<file path="src/rtl/spi_port_bank.sv">
// Register bank loaded from checksummed SPI frames and read by the Z80 as DOS-gated I/O ports.
// The SPI and host strobes are oversampled on clk; host reads themselves are combinational.
module spi_port_bank #(
  parameter int unsigned      REG_AW   = 2,
  parameter int unsigned      NREGS    = 3,
  parameter logic [7:0]       PORT_LO  = 8'hDF,
  parameter logic [3:0]       MAGIC    = 4'b1001,
  parameter logic [NREGS-1:0] ACC_MASK = '0,
  parameter logic [NREGS-1:0] IRQ_MASK = '0
) (
  input  logic        clk,
  input  logic        rst_n,
  input  logic        sck,
  input  logic        ss_n,
  input  logic        mosi,
  input  logic [15:0] addr,
  input  logic        rd_n,
  input  logic        iorq_n,
  input  logic        m1_n,
  input  logic        dos,
  output logic [7:0]  d_out,
  output logic        d_oe,
  output logic        iorqge,
  output logic        irq,
  output logic [7:0]  err_cnt
);

  localparam int unsigned      DW       = REG_AW + 8;
  localparam int unsigned      FRAME_W  = 4 + 2 * DW;
  localparam int unsigned      CW       = $clog2(FRAME_W + 2);
  localparam logic [CW-1:0]    CNT_FULL = CW'(FRAME_W);
  localparam logic [CW-1:0]    CNT_MAX  = '1;
  localparam logic [REG_AW:0]  NREGS_W  = (REG_AW + 1)'(NREGS);

  // SPI synchronisers; ss resets low so a frame already in flight at reset never arms
  logic [2:0] sck_q, ss_q;
  logic [1:0] mosi_q;
  logic       sck_rise, ss_fall, ss_rise, ss_low;

  always_ff @(posedge clk or negedge rst_n) begin
    if (!rst_n) begin
      sck_q  <= '0;
      ss_q   <= '0;
      mosi_q <= '0;
    end else begin
      sck_q  <= {sck_q[1:0], sck};
      ss_q   <= {ss_q[1:0], ss_n};
      mosi_q <= {mosi_q[0], mosi};
    end
  end

  assign sck_rise = sck_q[1] & ~sck_q[2];
  assign ss_fall  = ~ss_q[1] & ss_q[2];
  assign ss_rise  = ss_q[1] & ~ss_q[2];
  assign ss_low   = ~ss_q[1];

  logic [FRAME_W-1:0] shift_q;
  logic [CW-1:0]      cnt_q;
  logic               armed_q;

  always_ff @(posedge clk or negedge rst_n) begin
    if (!rst_n) begin
      shift_q <= '0;
      cnt_q   <= '0;
      armed_q <= 1'b0;
    end else begin
      if (ss_fall) begin
        shift_q <= '0;
        cnt_q   <= '0;
        armed_q <= 1'b1;
      end else if (sck_rise && ss_low) begin
        shift_q <= {shift_q[FRAME_W-2:0], mosi_q[1]};
        if (cnt_q != CNT_MAX) cnt_q <= cnt_q + 1'b1;
      end
      if (ss_rise) armed_q <= 1'b0;
    end
  end

  logic [3:0]        f_hdr;
  logic [DW-1:0]     f_chk, f_pay;
  logic [REG_AW-1:0] f_idx;
  logic [7:0]        f_data;
  logic              frame_end, frame_ok, err_inc;

  assign f_hdr     = shift_q[FRAME_W-1 -: 4];
  assign f_chk     = shift_q[DW +: DW];
  assign f_pay     = shift_q[DW-1:0];
  assign f_idx     = f_pay[DW-1:8];
  assign f_data    = f_pay[7:0];
  assign frame_end = ss_rise & armed_q;
  assign frame_ok  = (cnt_q == CNT_FULL) && (f_hdr == MAGIC) && (f_chk == ~f_pay) &&
                     ({1'b0, f_idx} < NREGS_W);

  // Host read strobe and index, synchronised into clk
  logic              sel, hit;
  logic [REG_AW-1:0] idx_h;
  logic [2:0]        hrd_q;
  logic [REG_AW-1:0] ridx1_q, ridx2_q, ridx_cap_q;
  logic              host_rd_s, rd_fall;

  assign sel   = ~iorq_n & m1_n & ~rd_n & dos & (addr[7:0] == PORT_LO);
  assign idx_h = addr[8 +: REG_AW];
  assign hit   = sel & ({1'b0, idx_h} < NREGS_W);

  always_ff @(posedge clk or negedge rst_n) begin
    if (!rst_n) begin
      hrd_q      <= '0;
      ridx1_q    <= '0;
      ridx2_q    <= '0;
      ridx_cap_q <= '0;
    end else begin
      hrd_q   <= {hrd_q[1:0], sel};
      ridx1_q <= idx_h;
      ridx2_q <= ridx1_q;
      if (hrd_q[1]) ridx_cap_q <= ridx2_q;
    end
  end

  assign host_rd_s = hrd_q[1];
  assign rd_fall   = ~hrd_q[1] & hrd_q[2];

  // One-deep pending slot; commits are held off while the host is reading
  logic              pend_q;
  logic [REG_AW-1:0] pend_idx_q;
  logic [7:0]        pend_data_q;
  logic              commit;

  assign commit  = pend_q & ~host_rd_s;
  assign err_inc = frame_end & (~frame_ok | pend_q);

  always_ff @(posedge clk or negedge rst_n) begin
    if (!rst_n) begin
      pend_q      <= 1'b0;
      pend_idx_q  <= '0;
      pend_data_q <= '0;
      err_cnt     <= '0;
    end else begin
      if (frame_end && frame_ok && !pend_q) begin
        pend_q      <= 1'b1;
        pend_idx_q  <= f_idx;
        pend_data_q <= f_data;
      end else if (commit) begin
        pend_q <= 1'b0;
      end
      if (err_inc && err_cnt != 8'hFF) err_cnt <= err_cnt + 8'd1;
    end
  end

  logic [7:0] regs_q [NREGS];
  logic [7:0] regs_d [NREGS];
  logic       irq_d;

  // Clear-on-read is applied first so a same-cycle accumulate lands on zero
  always_comb begin
    regs_d = regs_q;
    irq_d  = 1'b0;
    for (int unsigned i = 0; i < NREGS; i++) begin
      if (rd_fall && ridx_cap_q == i[REG_AW-1:0] && ACC_MASK[i]) regs_d[i] = 8'h00;
      if (commit && pend_idx_q == i[REG_AW-1:0]) begin
        regs_d[i] = ACC_MASK[i] ? regs_d[i] + pend_data_q : pend_data_q;
        if (IRQ_MASK[i]) irq_d = 1'b1;
      end
    end
  end

  always_ff @(posedge clk or negedge rst_n) begin
    if (!rst_n) begin
      for (int unsigned i = 0; i < NREGS; i++) regs_q[i] <= '0;
      irq <= 1'b0;
    end else begin
      regs_q <= regs_d;
      irq    <= irq_d;
    end
  end

  logic [7:0] rd_data;

  always_comb begin
    rd_data = 8'hFF;
    for (int unsigned i = 0; i < NREGS; i++) begin
      if (idx_h == i[REG_AW-1:0]) rd_data = regs_q[i];
    end
  end

  assign d_oe   = hit;
  assign iorqge = hit;
  assign d_out  = hit ? rd_data : 8'hFF;

  logic unused_addr;
  assign unused_addr = ^addr[15:8+REG_AW];

endmodule

</file>
<file path="config.mk">
export PLATFORM = ihp-sg13g2
export DESIGN_NAME = spi_port_bank
export DESIGN_NICKNAME = d
export VERILOG_FILES = /design/src/rtl/spi_port_bank.sv
export SDC_FILE = /design/constraint.sdc
export NUM_CORES = 1
export LEC_CHECK = 0
export BUFFER_PORTS_ARGS = -buffer_cell sg13g2_buf_2
export CORE_AREA = 22 22 115 209
export CTS_BUF_LIST = sg13g2_buf_4 sg13g2_buf_8
export DETAILED_ROUTE_END_ITERATION = 7
export DIE_AREA = 0 0 137 231
export HOLD_SLACK_MARGIN = 0.12
export PLACE_DENSITY_LB_ADDON = 0.08
export SYNTH_ARGS = -nofsm -noshare
export SYNTH_HDL_FRONTEND = slang
export SYNTH_SLANG_ARGS = --single-unit
</file>
<file path="constraint.sdc">
create_clock -name clk -period 1.9 [get_ports clk]
set_input_delay 0.38 -clock clk [delete_from_list [all_inputs] [get_ports clk]]
set_output_delay 0.38 -clock clk [all_outputs]
set_load 0.01 [all_outputs]
</file>
; Word level (Yosys, flattened, before mapping)
; Cells that the tools add are included.
[totals]
regBits = 83
inputBits = 25
out_inout_bits = 19
elab_cells = 79
[classes]
addsub = 2
magnitude_cmp = 2
eq_ne = 10
muxes = 13
bitwise = 20
n_reduce_logical = 18
[ops]
columns = operator, n
row1 = 24-bit 2-to-1 mux, 2
row2 = 8-bit 2-to-1 mux, 4
row3 = 5-bit 2-to-1 mux, 3
row4 = 1-bit bitwise AND, 11
row5 = 10-bit equality test, 1
row6 = 1-bit logical AND, 10
row7 = 10-bit NOT, 1
row8 = 8-bit by 1-bit adder with 8-bit output (second input constant), 1
row9 = 8-bit equality test (second input constant), 1
row10 = 8-bit != test (second input constant), 1
row11 = 2-bit nonzero test, 4
row12 = 1-bit NOT, 7
row13 = 5-bit by 1-bit adder with 5-bit output (second input constant), 1
row14 = 5-bit equality test (second input constant), 1
row15 = 5-bit != test (second input constant), 1
row16 = 2-bit by 1-bit equality test with 1-bit output (second input constant), 2
row17 = 2-bit equality test (second input constant), 2
row18 = 4-bit equality test (second input constant), 1
row19 = 2-bit zero test, 2
row20 = 2-bit less-than comparator (second input constant), 2
row21 = 1-bit 2-to-1 mux, 4
row22 = 2-bit AND reduction, 1
row23 = 1-bit zero test, 1
row24 = 1-bit OR, 1

; Depth between registers and ports, before layout
; Gate-level depths: netlist of the first run.
[depth]
ltp_word = 8
depth_mapped = 6
mapped_depth_nobuf = 6

; Least setup slack after synthesis of the first run
; No wires, ideal clock.
[synth_timing]
path_kind = input port to output port
from = in iorq_n
to = out iorqge
t_arrival_ps = 1049
t_required_ps = 1520
slack_ps = 471
cell_stages = 6
path_buffers = 1
cell_sequence = inv_1 -> nand4_1 -> nor3_2 -> inv_1 -> a21oi_1 -> buf_1
[synth_via]
elab_chain_len = 6
[synth_lines]
columns = element, line_no
row1 = start: declaration, 18  ; input logic iorq_n,
row2 = 1-bit NOT, 101  ; assign sel = ~iorq_n & m1_n & ~rd_n & dos & (addr[7:0] == PORT_LO);
row3 = 1-bit bitwise AND (4 in series), 101
row4 = named net sel, 95  ; logic sel, hit;
row5 = 1-bit bitwise AND, 103  ; assign hit = sel & ({1'b0, idx_h} < NREGS_W);
row6 = end: declaration, 23  ; output logic iorqge,
; The timed path passes the listed nets, and every way through them passes these cells.

; Final worst setup path of the first run
[layout_timing]
from = in iorq_n
to = out d_out[0]
[layout_via]
elab_chain_len = 7
[layout_lines]
columns = element, line_no
row1 = 1-bit NOT, 101
row2 = 1-bit bitwise AND (4 in series), 101
row3 = named net sel, 95
row4 = 1-bit bitwise AND, 103
row5 = 8-bit 2-to-1 mux, 187  ; assign d_out = hit ? rd_data : 8'hFF;
row6 = end: declaration, 21  ; output logic [7:0] d_out,
; The timed path passes the listed nets, and every way through them passes these cells.

==> impl_metrics.json, run 1 <==
{
  "numPortBuffers": 36,
  "synth.top_cells.by_area": "dfrbpq_1 61%, mux2_1 11%, nand2_1 4.9%",
  "finalMaxSlewViolations": 0,
  "gp_congestion": 0.537,
  "criticalPathCategory": "in -> out",
  "worstSetupStartpointType": "input pin",
  "fin_nets": 424,
  "hold_class": "reg -> reg",
  "rr_startpoint": "shift_q[5]",
  "syn2layout_area_growth_pct": 13.9,
  "synth.cell_area_mm2": 0.00666,
  "slowest_delay_ns": 0.24,
  "worst-r2r-setup-slack_ns": 0.51,
  "cts.repair.resized": 0,
  "syn_inst": 326,
  "yosysTopAreaCell": "dfrbpq_1",
  "track_usage": 0.0527,
  "die-area_mm2": 0.0316,
  "clk_latency_ns": 0.23,
  "cts_made_buffers": 17,
  "syn_nets": 351,
  "cts.htree.levels": 4,
  "finalClockSkew_ns": 0.00404,
  "status": "complete, but fails checks",
  "layout-drive-gt1-share": 0.149,
  "placed_area_mm2": 0.00711,
  "antenna_found_initial": 0,
  "syn-mean-instance-area_um2": 20.4,
  "worstReg2RegEnd": "pend_data_q[6]",
  "grt_max_degree": 17,
  "reg2reg_depth": 6,
  "io_pins": 44,
  "initial_utilization": 0.388,
  "crit_end": "d_out[0]",
  "slew_headroom": 0.817,
  "critPathTopFamily": "buffers and inverters",
  "crit_chain": "buf_2 > inv_1 > nand4_1 > nor3_2 > buf_1 > o21ai_1 > buf_2",
  "routed_wirelength_um": 11300,
  "power_density_mw_per_mm2": 499,
  "path_buf_inv": 4,
  "worstPathMaxFanout": 6,
  "ys_types": 26,
  "maxCapViolations": 0,
  "ys_seq_area_frac": 0.610,
  "root_buffer": "buf_8",
  "path_common_cell": "buf_2",
  "netlist.area_leader.share": 0.610,
  "drt-initial-drc-count": 134,
  "rsz0062_at_grt": "no",
  "failed_checks": "fanout limit",
  "core_area_mm2": 0.0172,
  "cts.sinks": 83,
  "peakVddDrop_v": 0.0319,
  "ant_nets": 0,
  "fmax_mhz": 640,
  "ys_seq_elements": 83,
  "finalCritPeriodShare": 0.822,
  "diodes": 0,
  "clk_pin_slew_ns": 0.03,
  "overflow": 0,
  "wire_per_inst_um": 27.6,
  "drv_fanout": 1,
  "grt_pass1_vias": 2504,
  "critPathLaunch": "iorq_n",
  "drc": 0,
  "cp_slowest_cell": "nor3_2",
  "cts_setup_buffers": 0,
  "grt_pass1_wl_um": 17800,
  "clockBufferDepth": 2,
  "ctsHoldBuffers": 0,
  "fin_setup_tns_ns": 0,
  "fin_crit_ns": 1.56,
  "cp_data_required_time_ns": 1.52,
  "rows": 49,
  "die_y_um": 231,
  "yosysWarnings": 1,
  "first_pass_iters": 4,
  "worstMarginPinSlew_ns": 0.458,
  "cp.depth": 7,
  "stdcell_area_mm2": 0.00759,
  "hold_violations": 0,
  "cts_tree": "done",
  "setup_viol": 0,
  "die_x_um": 137,
  "dp_hpwl_um": 8720,
  "cp.arrival_ns": 1.18,
  "leakagePower_nw": 631,
  "vias_per_cell": 5.97,
  "crit_path_end_kind": "output pin",
  "nWellTaps": 0,
  "via_count": 2447
}
how the worst min path moves through the flow:
| stage | startpoint | to | slack [ns] | cells after the start |
|---|---|---|---|---|
| finish | mosi_q[0] | mosi_q[1] | 0.19 | 0 |
| global route | mosi_q[0] | mosi_q[1] | 0.20 | 0 |
| CTS | mosi_q[0] | mosi_q[1] | 0.19 | 0 |
| detailed placement | mosi_q[0] | mosi_q[1] | 0.19 | 0 |
| global placement | mosi_q[0] | mosi_q[1] | 0.18 | 0 |
| floorplan | hrd_q[0] | hrd_q[1] | 0.18 | 0 |
report_power, final:
part / total [mW] / switching [mW] / internal, mW
combinational: 0.174 / 0.0983 / 0.0760
clock: 1.13 / 0.460 / 0.671
sequential: 2.48 / 0.0378 / 2.44
total: 3.79 / 0.596 / 3.19
routing by layer:
layer | GRT usage | wire length [um] | vias to the layer above | part of all wire
Metal1 | - | - | 1337 | -
Metal2 | 0.156 | 6970 | 1087 | 0.62
Metal3 | 0.0665 | 4220 | 23 | 0.37
Metal4 | 0 | 129 | 0 | 0.011
Metal5 | 0 | 0 | - | 0
placed cells by master (no fill, tap or decap), types with 4 or more instances in the layout:
cell	Yosys	routed
xor2_1	7	7
nand2b_1	5	5
buf_1	12	30
dfrbpq_1	83	83
nor2_1	28	28
inv_1	9	22
mux2_1	42	42
xnor2_1	11	11
nor3_2	4	4
nand3_1	20	20
o21ai_1	21	21
buf_2	0	37
nand2_1	45	45
buf_8	0	17
a21oi_1	16	16
nand4_1	6	6
cells in the mapped netlist:
cell type	n
dfrbpq_1	83
nand2_1	45
mux2_1	42
nor2_1	28
o21ai_1	21
nand3_1	20
a21oi_1	16
buf_1	12
xnor2_1	11
inv_1	9
xor2_1	7
nand4_1	6
nand2b_1	5
nor3_2	4
and2_1	2
and3_1	2
and4_1	2
nor4_1	2
nor4_2	2
a21oi_2	1
buf_4	1
nand3b_1	1
nor2b_1	1
nor3_1	1
or2_1	1
tielo	1
cell families after synthesis:
| group | count (synthesis) | share of synthesized area |
|---|---|---|
| compound gates | 38 | 0.0526 |
| xor+xnor | 18 | 0.0392 |
| buf+inv | 22 | 0.0226 |
| flops | 83 | 0.610 |
| mux | 42 | 0.114 |
| other cells | 1 | 0.00109 |
| simple gates | 122 | 0.160 |
layout make-up:
| class | count | area [um^2] |
|---|---|---|
| inverter | 9 | 49.0 |
| sequential | 83 | 4070 |
| timing repair buffer | 67 | 553 |
| multi-input combinational | 220 | 2440 |
| clock buffer | 17 | 401 |
| clock inverter | 13 | 70.8 |
| tie | 1 | 7.26 |
| fill | 1043 | 9570 |
flip-flops by register name (all words and copies together) (netlist names):
name and cells:
armed_q 1, hrd_q 2, sck_q 3, mosi_q 2, ss_q 3, pend_data_q 8, pend_idx_q 2, pend_q 1
regs_q 24, err_cnt 8, cnt_q 5, shift_q 24
through the flow:
step           worst slack, ns   util  power (mW)  hold slack, ns  cells
2_1_floorplan            0.471      -        2.58           0.184    326
3_3_place_gp             0.343  0.415        2.68           0.184    380
3_5_place_dp             0.334  0.415        2.68           0.186    380
4_1_cts                  0.323  0.442        3.82           0.195    410
5_1_grt                  0.213  0.442        3.91           0.198    410
6_report                 0.339  0.442        3.79           0.193    410
Note: power is estimated with default switching activity, not from simulation.
==> run 2, diff against run 1 <==
--- a/config.mk
+++ b/config.mk
@@ -5,11 +5,12 @@
 export SDC_FILE = /design/constraint.sdc
 export NUM_CORES = 1
 export LEC_CHECK = 0
+export ABC_AREA = 1
 export BUFFER_PORTS_ARGS = -buffer_cell sg13g2_buf_2
-export CORE_AREA = 22 22 115 209
+export CORE_AREA = 22 22 117 214
 export CTS_BUF_LIST = sg13g2_buf_4 sg13g2_buf_8
 export DETAILED_ROUTE_END_ITERATION = 7
-export DIE_AREA = 0 0 137 231
+export DIE_AREA = 0 0 139 236
 export HOLD_SLACK_MARGIN = 0.12
 export PLACE_DENSITY_LB_ADDON = 0.08
 export SYNTH_ARGS = -nofsm -noshare
==> constraint.sdc (replaced) <==
create_clock -name clk -period 1.3 [get_ports clk]
set_input_delay 0.26 -clock clk [delete_from_list [all_inputs] [get_ports clk]]
set_output_delay 0.26 -clock clk [all_outputs]
set_load 0.01 [all_outputs]
==> run 2 against run 1 <==
The run ends with fanout limit, setup timing unresolved. Non-clock buffer count increased by 24. Register-to-register slack lost 0.37 ns. Area after synthesis is 5.5% higher. Count of clock-buffer cells in the layout unchanged. Synthesized cell count up 37%. Routed wire length increased by 13%. Clock power rose by 47%. Via count up 27%. Core utilization grew 2.8 points. Critical path type unchanged. Combinational power is 79% higher. Worst setup slack worse by 0.36 ns. Power grew 47%.
==> impl_metrics.json, run 2 <==
{
  "status": "complete, but fails checks",
  "failed_checks": "fanout limit, setup timing",
  "finalMaxSlewViolations": 0,
  "clockBufferDepth": 2,
  "core_area_mm2": 0.0179,
  "initial_utilization": 0.393,
  "hold_path_end": "mosi_q[1]",
  "worstReg2RegEnd": "pend_data_q[6]",
  "leakagePower_nw": 621,
  "via_count": 3096,
  "p_switching_mw": 0.896,
  "cts_made_buffers": 17,
  "ys_seq_elements": 83,
  "finalCritPeriodShare": 1.02,
  "slew_headroom": 0.910,
  "syn2layout_area_growth_pct": 19.4,
  "cp_slowest_cell": "nor4_2",
  "place_worst_setup_slack_ns": -0.0358,
  "metal3WireLength_um": 4380,
  "hold_violations": 0,
  "yosysWarnings": 1,
  "power_density_mw_per_mm2": 663,
  "routed_wirelength_um": 12800,
  "cts_tree": "done",
  "cp.arrival_ns": 1.06,
  "clk_pin_slew_ns": 0.03,
  "vias_per_cell": 5.60,
  "fmax_mhz": 757,
  "cts.sinks": 83,
  "setup_viol": 3,
  "io_pins": 44,
  "gp_congestion": 0.498,
  "netlist.area_leader.share": 0.578,
  "synthFlopType": "dfrbpq_1",
  "first_pass_iters": 4,
  "slowest_delay_ns": 0.16,
  "synthTopCellsByCount": "107 x nand2_1, 83 x dfrbpq_1, 62 x o21ai_1",
  "metal4_wirelength_um": 81,
  "fill_cells": 1125,
  "fin_nets": 567,
  "worstPathMaxFanout": 2,
  "synth.top_cells.by_area": "dfrbpq_1 58%, nand2_1 11%, o21ai_1 8.0%",
  "reg2reg_depth": 10,
  "syn_nets": 470,
  "grt_pass1_vias": 3208,
  "die_x_um": 139,
  "pwr-share-clk": 0.298,
  "rr_startpoint": "shift_q[18]",
  "clk_latency_ns": 0.23,
  "final_cell_mix": "97 x nand2_1, 83 x dfrbpq_1, 66 x inv_1",
  "diodes": 0,
  "pwr-share-seq": 0.646,
  "holdCritStartpoint": "mosi_q[0]",
  "pwr-share-comb": 0.056,
  "synth.cell_area_mm2": 0.00703,
  "worst-r2r-setup-slack_ns": 0.14,
  "drc": 0,
  "yosysTopAreaCell": "dfrbpq_1",
  "die-area_mm2": 0.0328,
  "drt-initial-drc-count": 164,
  "antenna_found_initial": 0,
  "numPortBuffers": 36,
  "hold_class": "reg -> reg",
  "worstMarginPinSlew_ns": 0.224,
  "die_y_um": 236,
  "grt_pass1_wl_um": 20500,
  "syn-mean-instance-area_um2": 15.8,
  "wire_per_inst_um": 23.1,
  "track_usage": 0.0576,
  "drv_fanout": 1,
  "dp_hpwl_um": 10100,
  "maxCapViolations": 0,
  "layout_commonest_cell": "nand2_1",
  "overflow": 0,
  "synth_most_common_cell": "nand2_1",
  "peakVddDrop_v": 0.00534,
  "power_mw": 5.56,
  "cts.htree.levels": 4,
  "ant_nets": 0,
  "biggestRegsByFlops": "regs_q: 24 flops, shift_q: 24 flops",
  "ys_seq_area_frac": 0.578,
  "syn_inst": 445,
  "nWellTaps": 0,
  "ys_types": 27,
  "path_common_cell": "buf_2",
  "root_buffer": "buf_8",
  "swShare": 0.161,
  "fin_crit_ns": 1.32,
  "crit_chain": "buf_16 > inv_8 > nand4_1 > nor4_2 > buf_2 > and2_2 > buf_1 > nand2_1 > buf_2",
  "multi_input_area_mm2": 0.00260,
  "criticalPathCategory": "in -> out",
  "worstSetupStartpointType": "input pin",
  "hold_path_depth": 0,
  "intPower_mw": 4.67,
  "rows": 50,
  "finalClockSkew_ns": 0.00709,
  "grt_max_degree": 17,
  "layout_setup_ws_ns": -0.0216,
  "seqCellArea_mm2": 0.00407,
  "crit_path_end_kind": "output pin",
  "wl_metal2_um": 8330,
  "cp_data_required_time_ns": 1.04,
  "rsz0062_at_grt": "yes",
  "layout-drive-gt1-share": 0.172
}
## run 2: cell count changes after synthesis, moves of 5 or more
cell / change
inv_1: +45
nand2b_1: +18
a21oi_1: -13
nand2_1: +62
o21ai_1: +41
nand3_1: +5
mux2_1: -42
## run 2: cells by family (layout without fill, tap and decap cells)
kind of cell / count (synthesis) / after routing / share of synthesized area
flops: 83 / 83 / 0.578
compound gates: 70 / 70 / 0.0921
xor+xnor: 12 / 12 / 0.0248
simple gates: 211 / 211 / 0.245
buf+inv: 68 / 176 / 0.0589
other cells: 1 / 1 / 0.00103
## run 2: power groups by stage
stage          combinational [mW]  clock (mW)  sequential [mW]
6_report                    0.312        1.66             3.59
5_1_grt                     0.348        1.80             3.60
4_1_cts                     0.305        1.70             3.59
3_5_place_dp                0.295           0             3.63
3_3_place_gp                0.289           0             3.62
2_1_floorplan               0.136           0             3.63
## run 2: worst max path at each step
stage / startpoint / endpoint / slack (ns)
final: addr[5] / d_out[6] / -0.02
after CTS: addr[0] / d_out[7] / -0.007
after global placement: addr[5] / d_out[0] / -0.05
after floorplan: addr[5] / iorqge / 0.15
after detailed placement: addr[5] / d_out[4] / -0.04
after global routing: addr[5] / d_out[6] / -0.06
## run 2: critical path, delay by kind of cell
| kind | cells | cell delay (ns) |
|---|---|---|
| AND/OR/NAND/NOR | 4 | 0.43 |
| buffers and inverters | 5 | 0.37 |
## run 2: what timing repair did
action / 4_1_cts / 5_1_grt
endpoints found under the setup margin: 6 / 26
hold buffers: 3 / 0
gates resized for setup: 4 / 19
setup buffers: 0 / 3
pin swaps: 3 / 4
hold endpoints to repair: 3 / 0
## run 2: per-stage QoR
step / instances / setup TNS, ns / area, um^2 / hold WS [ns] / utilization
after floorplan: 445 / 0 / 7030 / 0.184 / -
after global placement: 517 / -0.267 / 7690 / 0.186 / 0.430
after detailed placement: 517 / -0.173 / 7690 / 0.188 / 0.430
after CTS: 550 / -0.0235 / 8240 / 0.196 / 0.461
after global routing: 553 / -0.463 / 8390 / 0.198 / 0.470
final: 553 / -0.0297 / 8390 / 0.193 / 0.470
## run 2: metal layers
layer | up-vias | part of all wire | global-route usage
Metal5 | - | 0 | 0
Metal4 | 0 | 0.0063 | 0
Metal3 | 24 | 0.34 | 0.0719
Metal2 | 1377 | 0.65 | 0.172
Metal1 | 1695 | - | -
## run 2: layout make-up
class	instances	area share
flip-flops and latches	83	0.484
multi-input cells	293	0.310
repair buffers	91	0.112
clock buffers	17	0.0478
inverters	55	0.0374
clock inverters	13	0.00843
tie cells	1	0.000865
==> run 3, diff against run 2 <==
--- a/config.mk
+++ b/config.mk
@@ -13,6 +13,7 @@
 export DIE_AREA = 0 0 139 236
 export HOLD_SLACK_MARGIN = 0.12
 export PLACE_DENSITY_LB_ADDON = 0.08
+export RECOVER_POWER = 100
 export SYNTH_ARGS = -nofsm -noshare
 export SYNTH_HDL_FRONTEND = slang
 export SYNTH_SLANG_ARGS = --single-unit
==> run 3 against run 2 <==
The run still ends with fanout limit, setup timing unresolved. Maximum frequency is the same. Critical path depth did not move. Die area did not move. Combinational power is 5% lower. Final area is 0.91% lower. Core utilization down 0.43 points. Clock power about the same. Register-to-register slack worse by 0.04 ns. First-iteration DRC count shrank 11%. Routed wire length about the same. Clock skew about the same. Critical endpoint unchanged. Count of clock-buffer cells in the layout unchanged. Critical path type unchanged.
==> impl_metrics.json, run 3 (synthesis gave the netlist of run 2 again) <==
{
  "drt-initial-drc-count": 146,
  "finalMaxSlewViolations": 0,
  "path_common_cell": "buf_2",
  "drv_fanout": 1,
  "biggestRegsByFlops": "regs_q: 24 flops, shift_q: 24 flops",
  "cts_tree": "done",
  "grt_pass1_wl_um": 20500,
  "final_cell_mix": "99 x nand2_1, 83 x dfrbpq_1, 67 x inv_1",
  "numPortBuffers": 36,
  "finalCritPeriodShare": 1.02,
  "metal3WireLength_um": 4380,
  "wire_per_inst_um": 23.1,
  "grt_use_metal2": 0.172,
  "instances_no_fill": 553,
  "overflow": 0,
  "seqCellArea_mm2": 0.00407,
  "drc": 0,
  "grt.busiest_layer": "Metal2",
  "hold_violations": 0,
  "grt_max_degree": 17,
  "layout_commonest_cell": "nand2_1",
  "hold_class": "reg -> reg",
  "cp_slowest_cell": "nor4_2",
  "power_density_mw_per_mm2": 667,
  "leakagePower_nw": 622,
  "root_buffer": "buf_8",
  "gp_congestion": 0.498,
  "power_mw": 5.55,
  "cts.htree.levels": 4,
  "worstSetupStartpointType": "input pin",
  "worstPathMaxFanout": 2,
  "grt_pass1_vias": 3208,
  "track_usage": 0.0576,
  "fmax_mhz": 757,
  "slew_headroom": 0.890,
  "wl_metal2_um": 8350,
  "cts_made_buffers": 17,
  "clk_latency_ns": 0.23,
  "fill_cells": 1131,
  "metal4_wirelength_um": 49,
  "criticalPathCategory": "in -> out",
  "finalClockSkew_ns": 0.00663,
  "multi_input_area_mm2": 0.00258,
  "hold_ws_ns": 0.193,
  "clockBufferDepth": 2,
  "via_count": 3092,
  "clk_pin_slew_ns": 0.03,
  "ant_nets": 0,
  "setup_viol": 3,
  "placed_area_mm2": 0.00769,
  "antenna_found_initial": 0,
  "die_y_um": 236,
  "slowest_delay_ns": 0.16,
  "die_x_um": 139,
  "cp_data_required_time_ns": 1.04,
  "stdcell_area_mm2": 0.00832,
  "peakVddDrop_v": 0.00535,
  "diodes": 0,
  "crit_path_end_kind": "output pin",
  "rsz0062_at_grt": "yes",
  "syn2layout_area_growth_pct": 18.3,
  "fin_nets": 567,
  "dp_hpwl_um": 10100,
  "layout-drive-gt1-share": 0.128,
  "use_metal4": 0,
  "maxCapViolations": 0,
  "vias_per_cell": 5.59,
  "nWellTaps": 0,
  "dp.cells": 517,
  "worstMarginPinSlew_ns": 0.276,
  "cp.arrival_ns": 1.06,
  "status": "complete, but fails checks",
  "io_pins": 44,
  "cts.sinks": 83,
  "first_pass_iters": 4,
  "layout_setup_ws_ns": -0.0216,
  "grt_use_metal3": 0.0719,
  "crit_chain": "buf_16 > inv_8 > nand4_1 > nor4_2 > buf_2 > and2_2 > buf_1 > nand2_1 > buf_2",
  "core_area_mm2": 0.0179,
  "routed_wirelength_um": 12800,
  "failed_checks": "fanout limit, setup timing",
  "initial_utilization": 0.393,
  "die-area_mm2": 0.0328,
  "rows": 50,
  "fin_setup_tns_ns": -0.0297,
  "fin_crit_ns": 1.32
}
-- run 3: changes by cell type in the layout (fill, tap and decap cells not counted), moves of 2 or more --
cell	change
nand2_2	-2
nand2_1	+2
buf_1	+18
nor2_2	-2
buf_2	-16
nor2_1	+2
-- run 3: cell type report --
cell class | instances | area share
sequential | 83 | 0.489
multi-input combinational | 293 | 0.310
inverter | 55 | 0.0375
timing repair buffer | 91 | 0.106
clock inverter | 13 | 0.00851
tie | 1 | 0.000873
clock buffer | 17 | 0.0482
-- run 3: metrics by stage --
step	setup WS [ns]	util
after floorplan	0.147	-
after global placement	-0.0472	0.430
after detailed placement	-0.0358	0.430
after CTS	-0.00745	0.461
after global routing	-0.0639	0.465
final	-0.0216	0.465
-- run 3: power breakdown --
group,internal [mW],switching (mW),total (mW)
combinational,0.124,0.171,0.295
clock,0.981,0.678,1.66
sequential,3.55,0.0459,3.59
total,4.65,0.894,5.55
-- run 3: worst paths after layout --
| kind | from | slack (ns) | end | depth (start not counted) |
|---|---|---|---|---|
| worst max register to register | pend_q | 0.10 | pend_data_q[6] | 11 |
| max in group asynchronous | rst_n | 0.37 | regs_q[23] | 3 |
| worst min-delay path | mosi_q[0] | 0.19 | mosi_q[1] | 0 |
| worst max-delay path | addr[5] | -0.02 | d_out[6] | 9 |
| min in group asynchronous | rst_n | 0.40 | shift_q[4] | 1 |
| worst min register to register | mosi_q[0] | 0.19 | mosi_q[1] | 0 |
-- run 3: layer usage --
metal / up-vias / part of all wire
Metal5: - / 0
Metal4: 0 / 0.0038
Metal3: 18 / 0.34
Metal2: 1380 / 0.65
Metal1: 1694 / -
-- run 3: critical path, delay by kind of cell --
kind | cells | cell delay, ns
buffers and inverters | 5 | 0.37
and+or+nand+nor | 4 | 0.43
-- run 3: what timing repair did --
item | CTS | global route
pin swaps | 3 | 4
gates resized for setup | 4 | 19
setup buffers | 0 | 3
endpoints found under the setup margin | 6 | 26
hold buffers | 3 | 0
hold endpoints to repair | 3 | 0
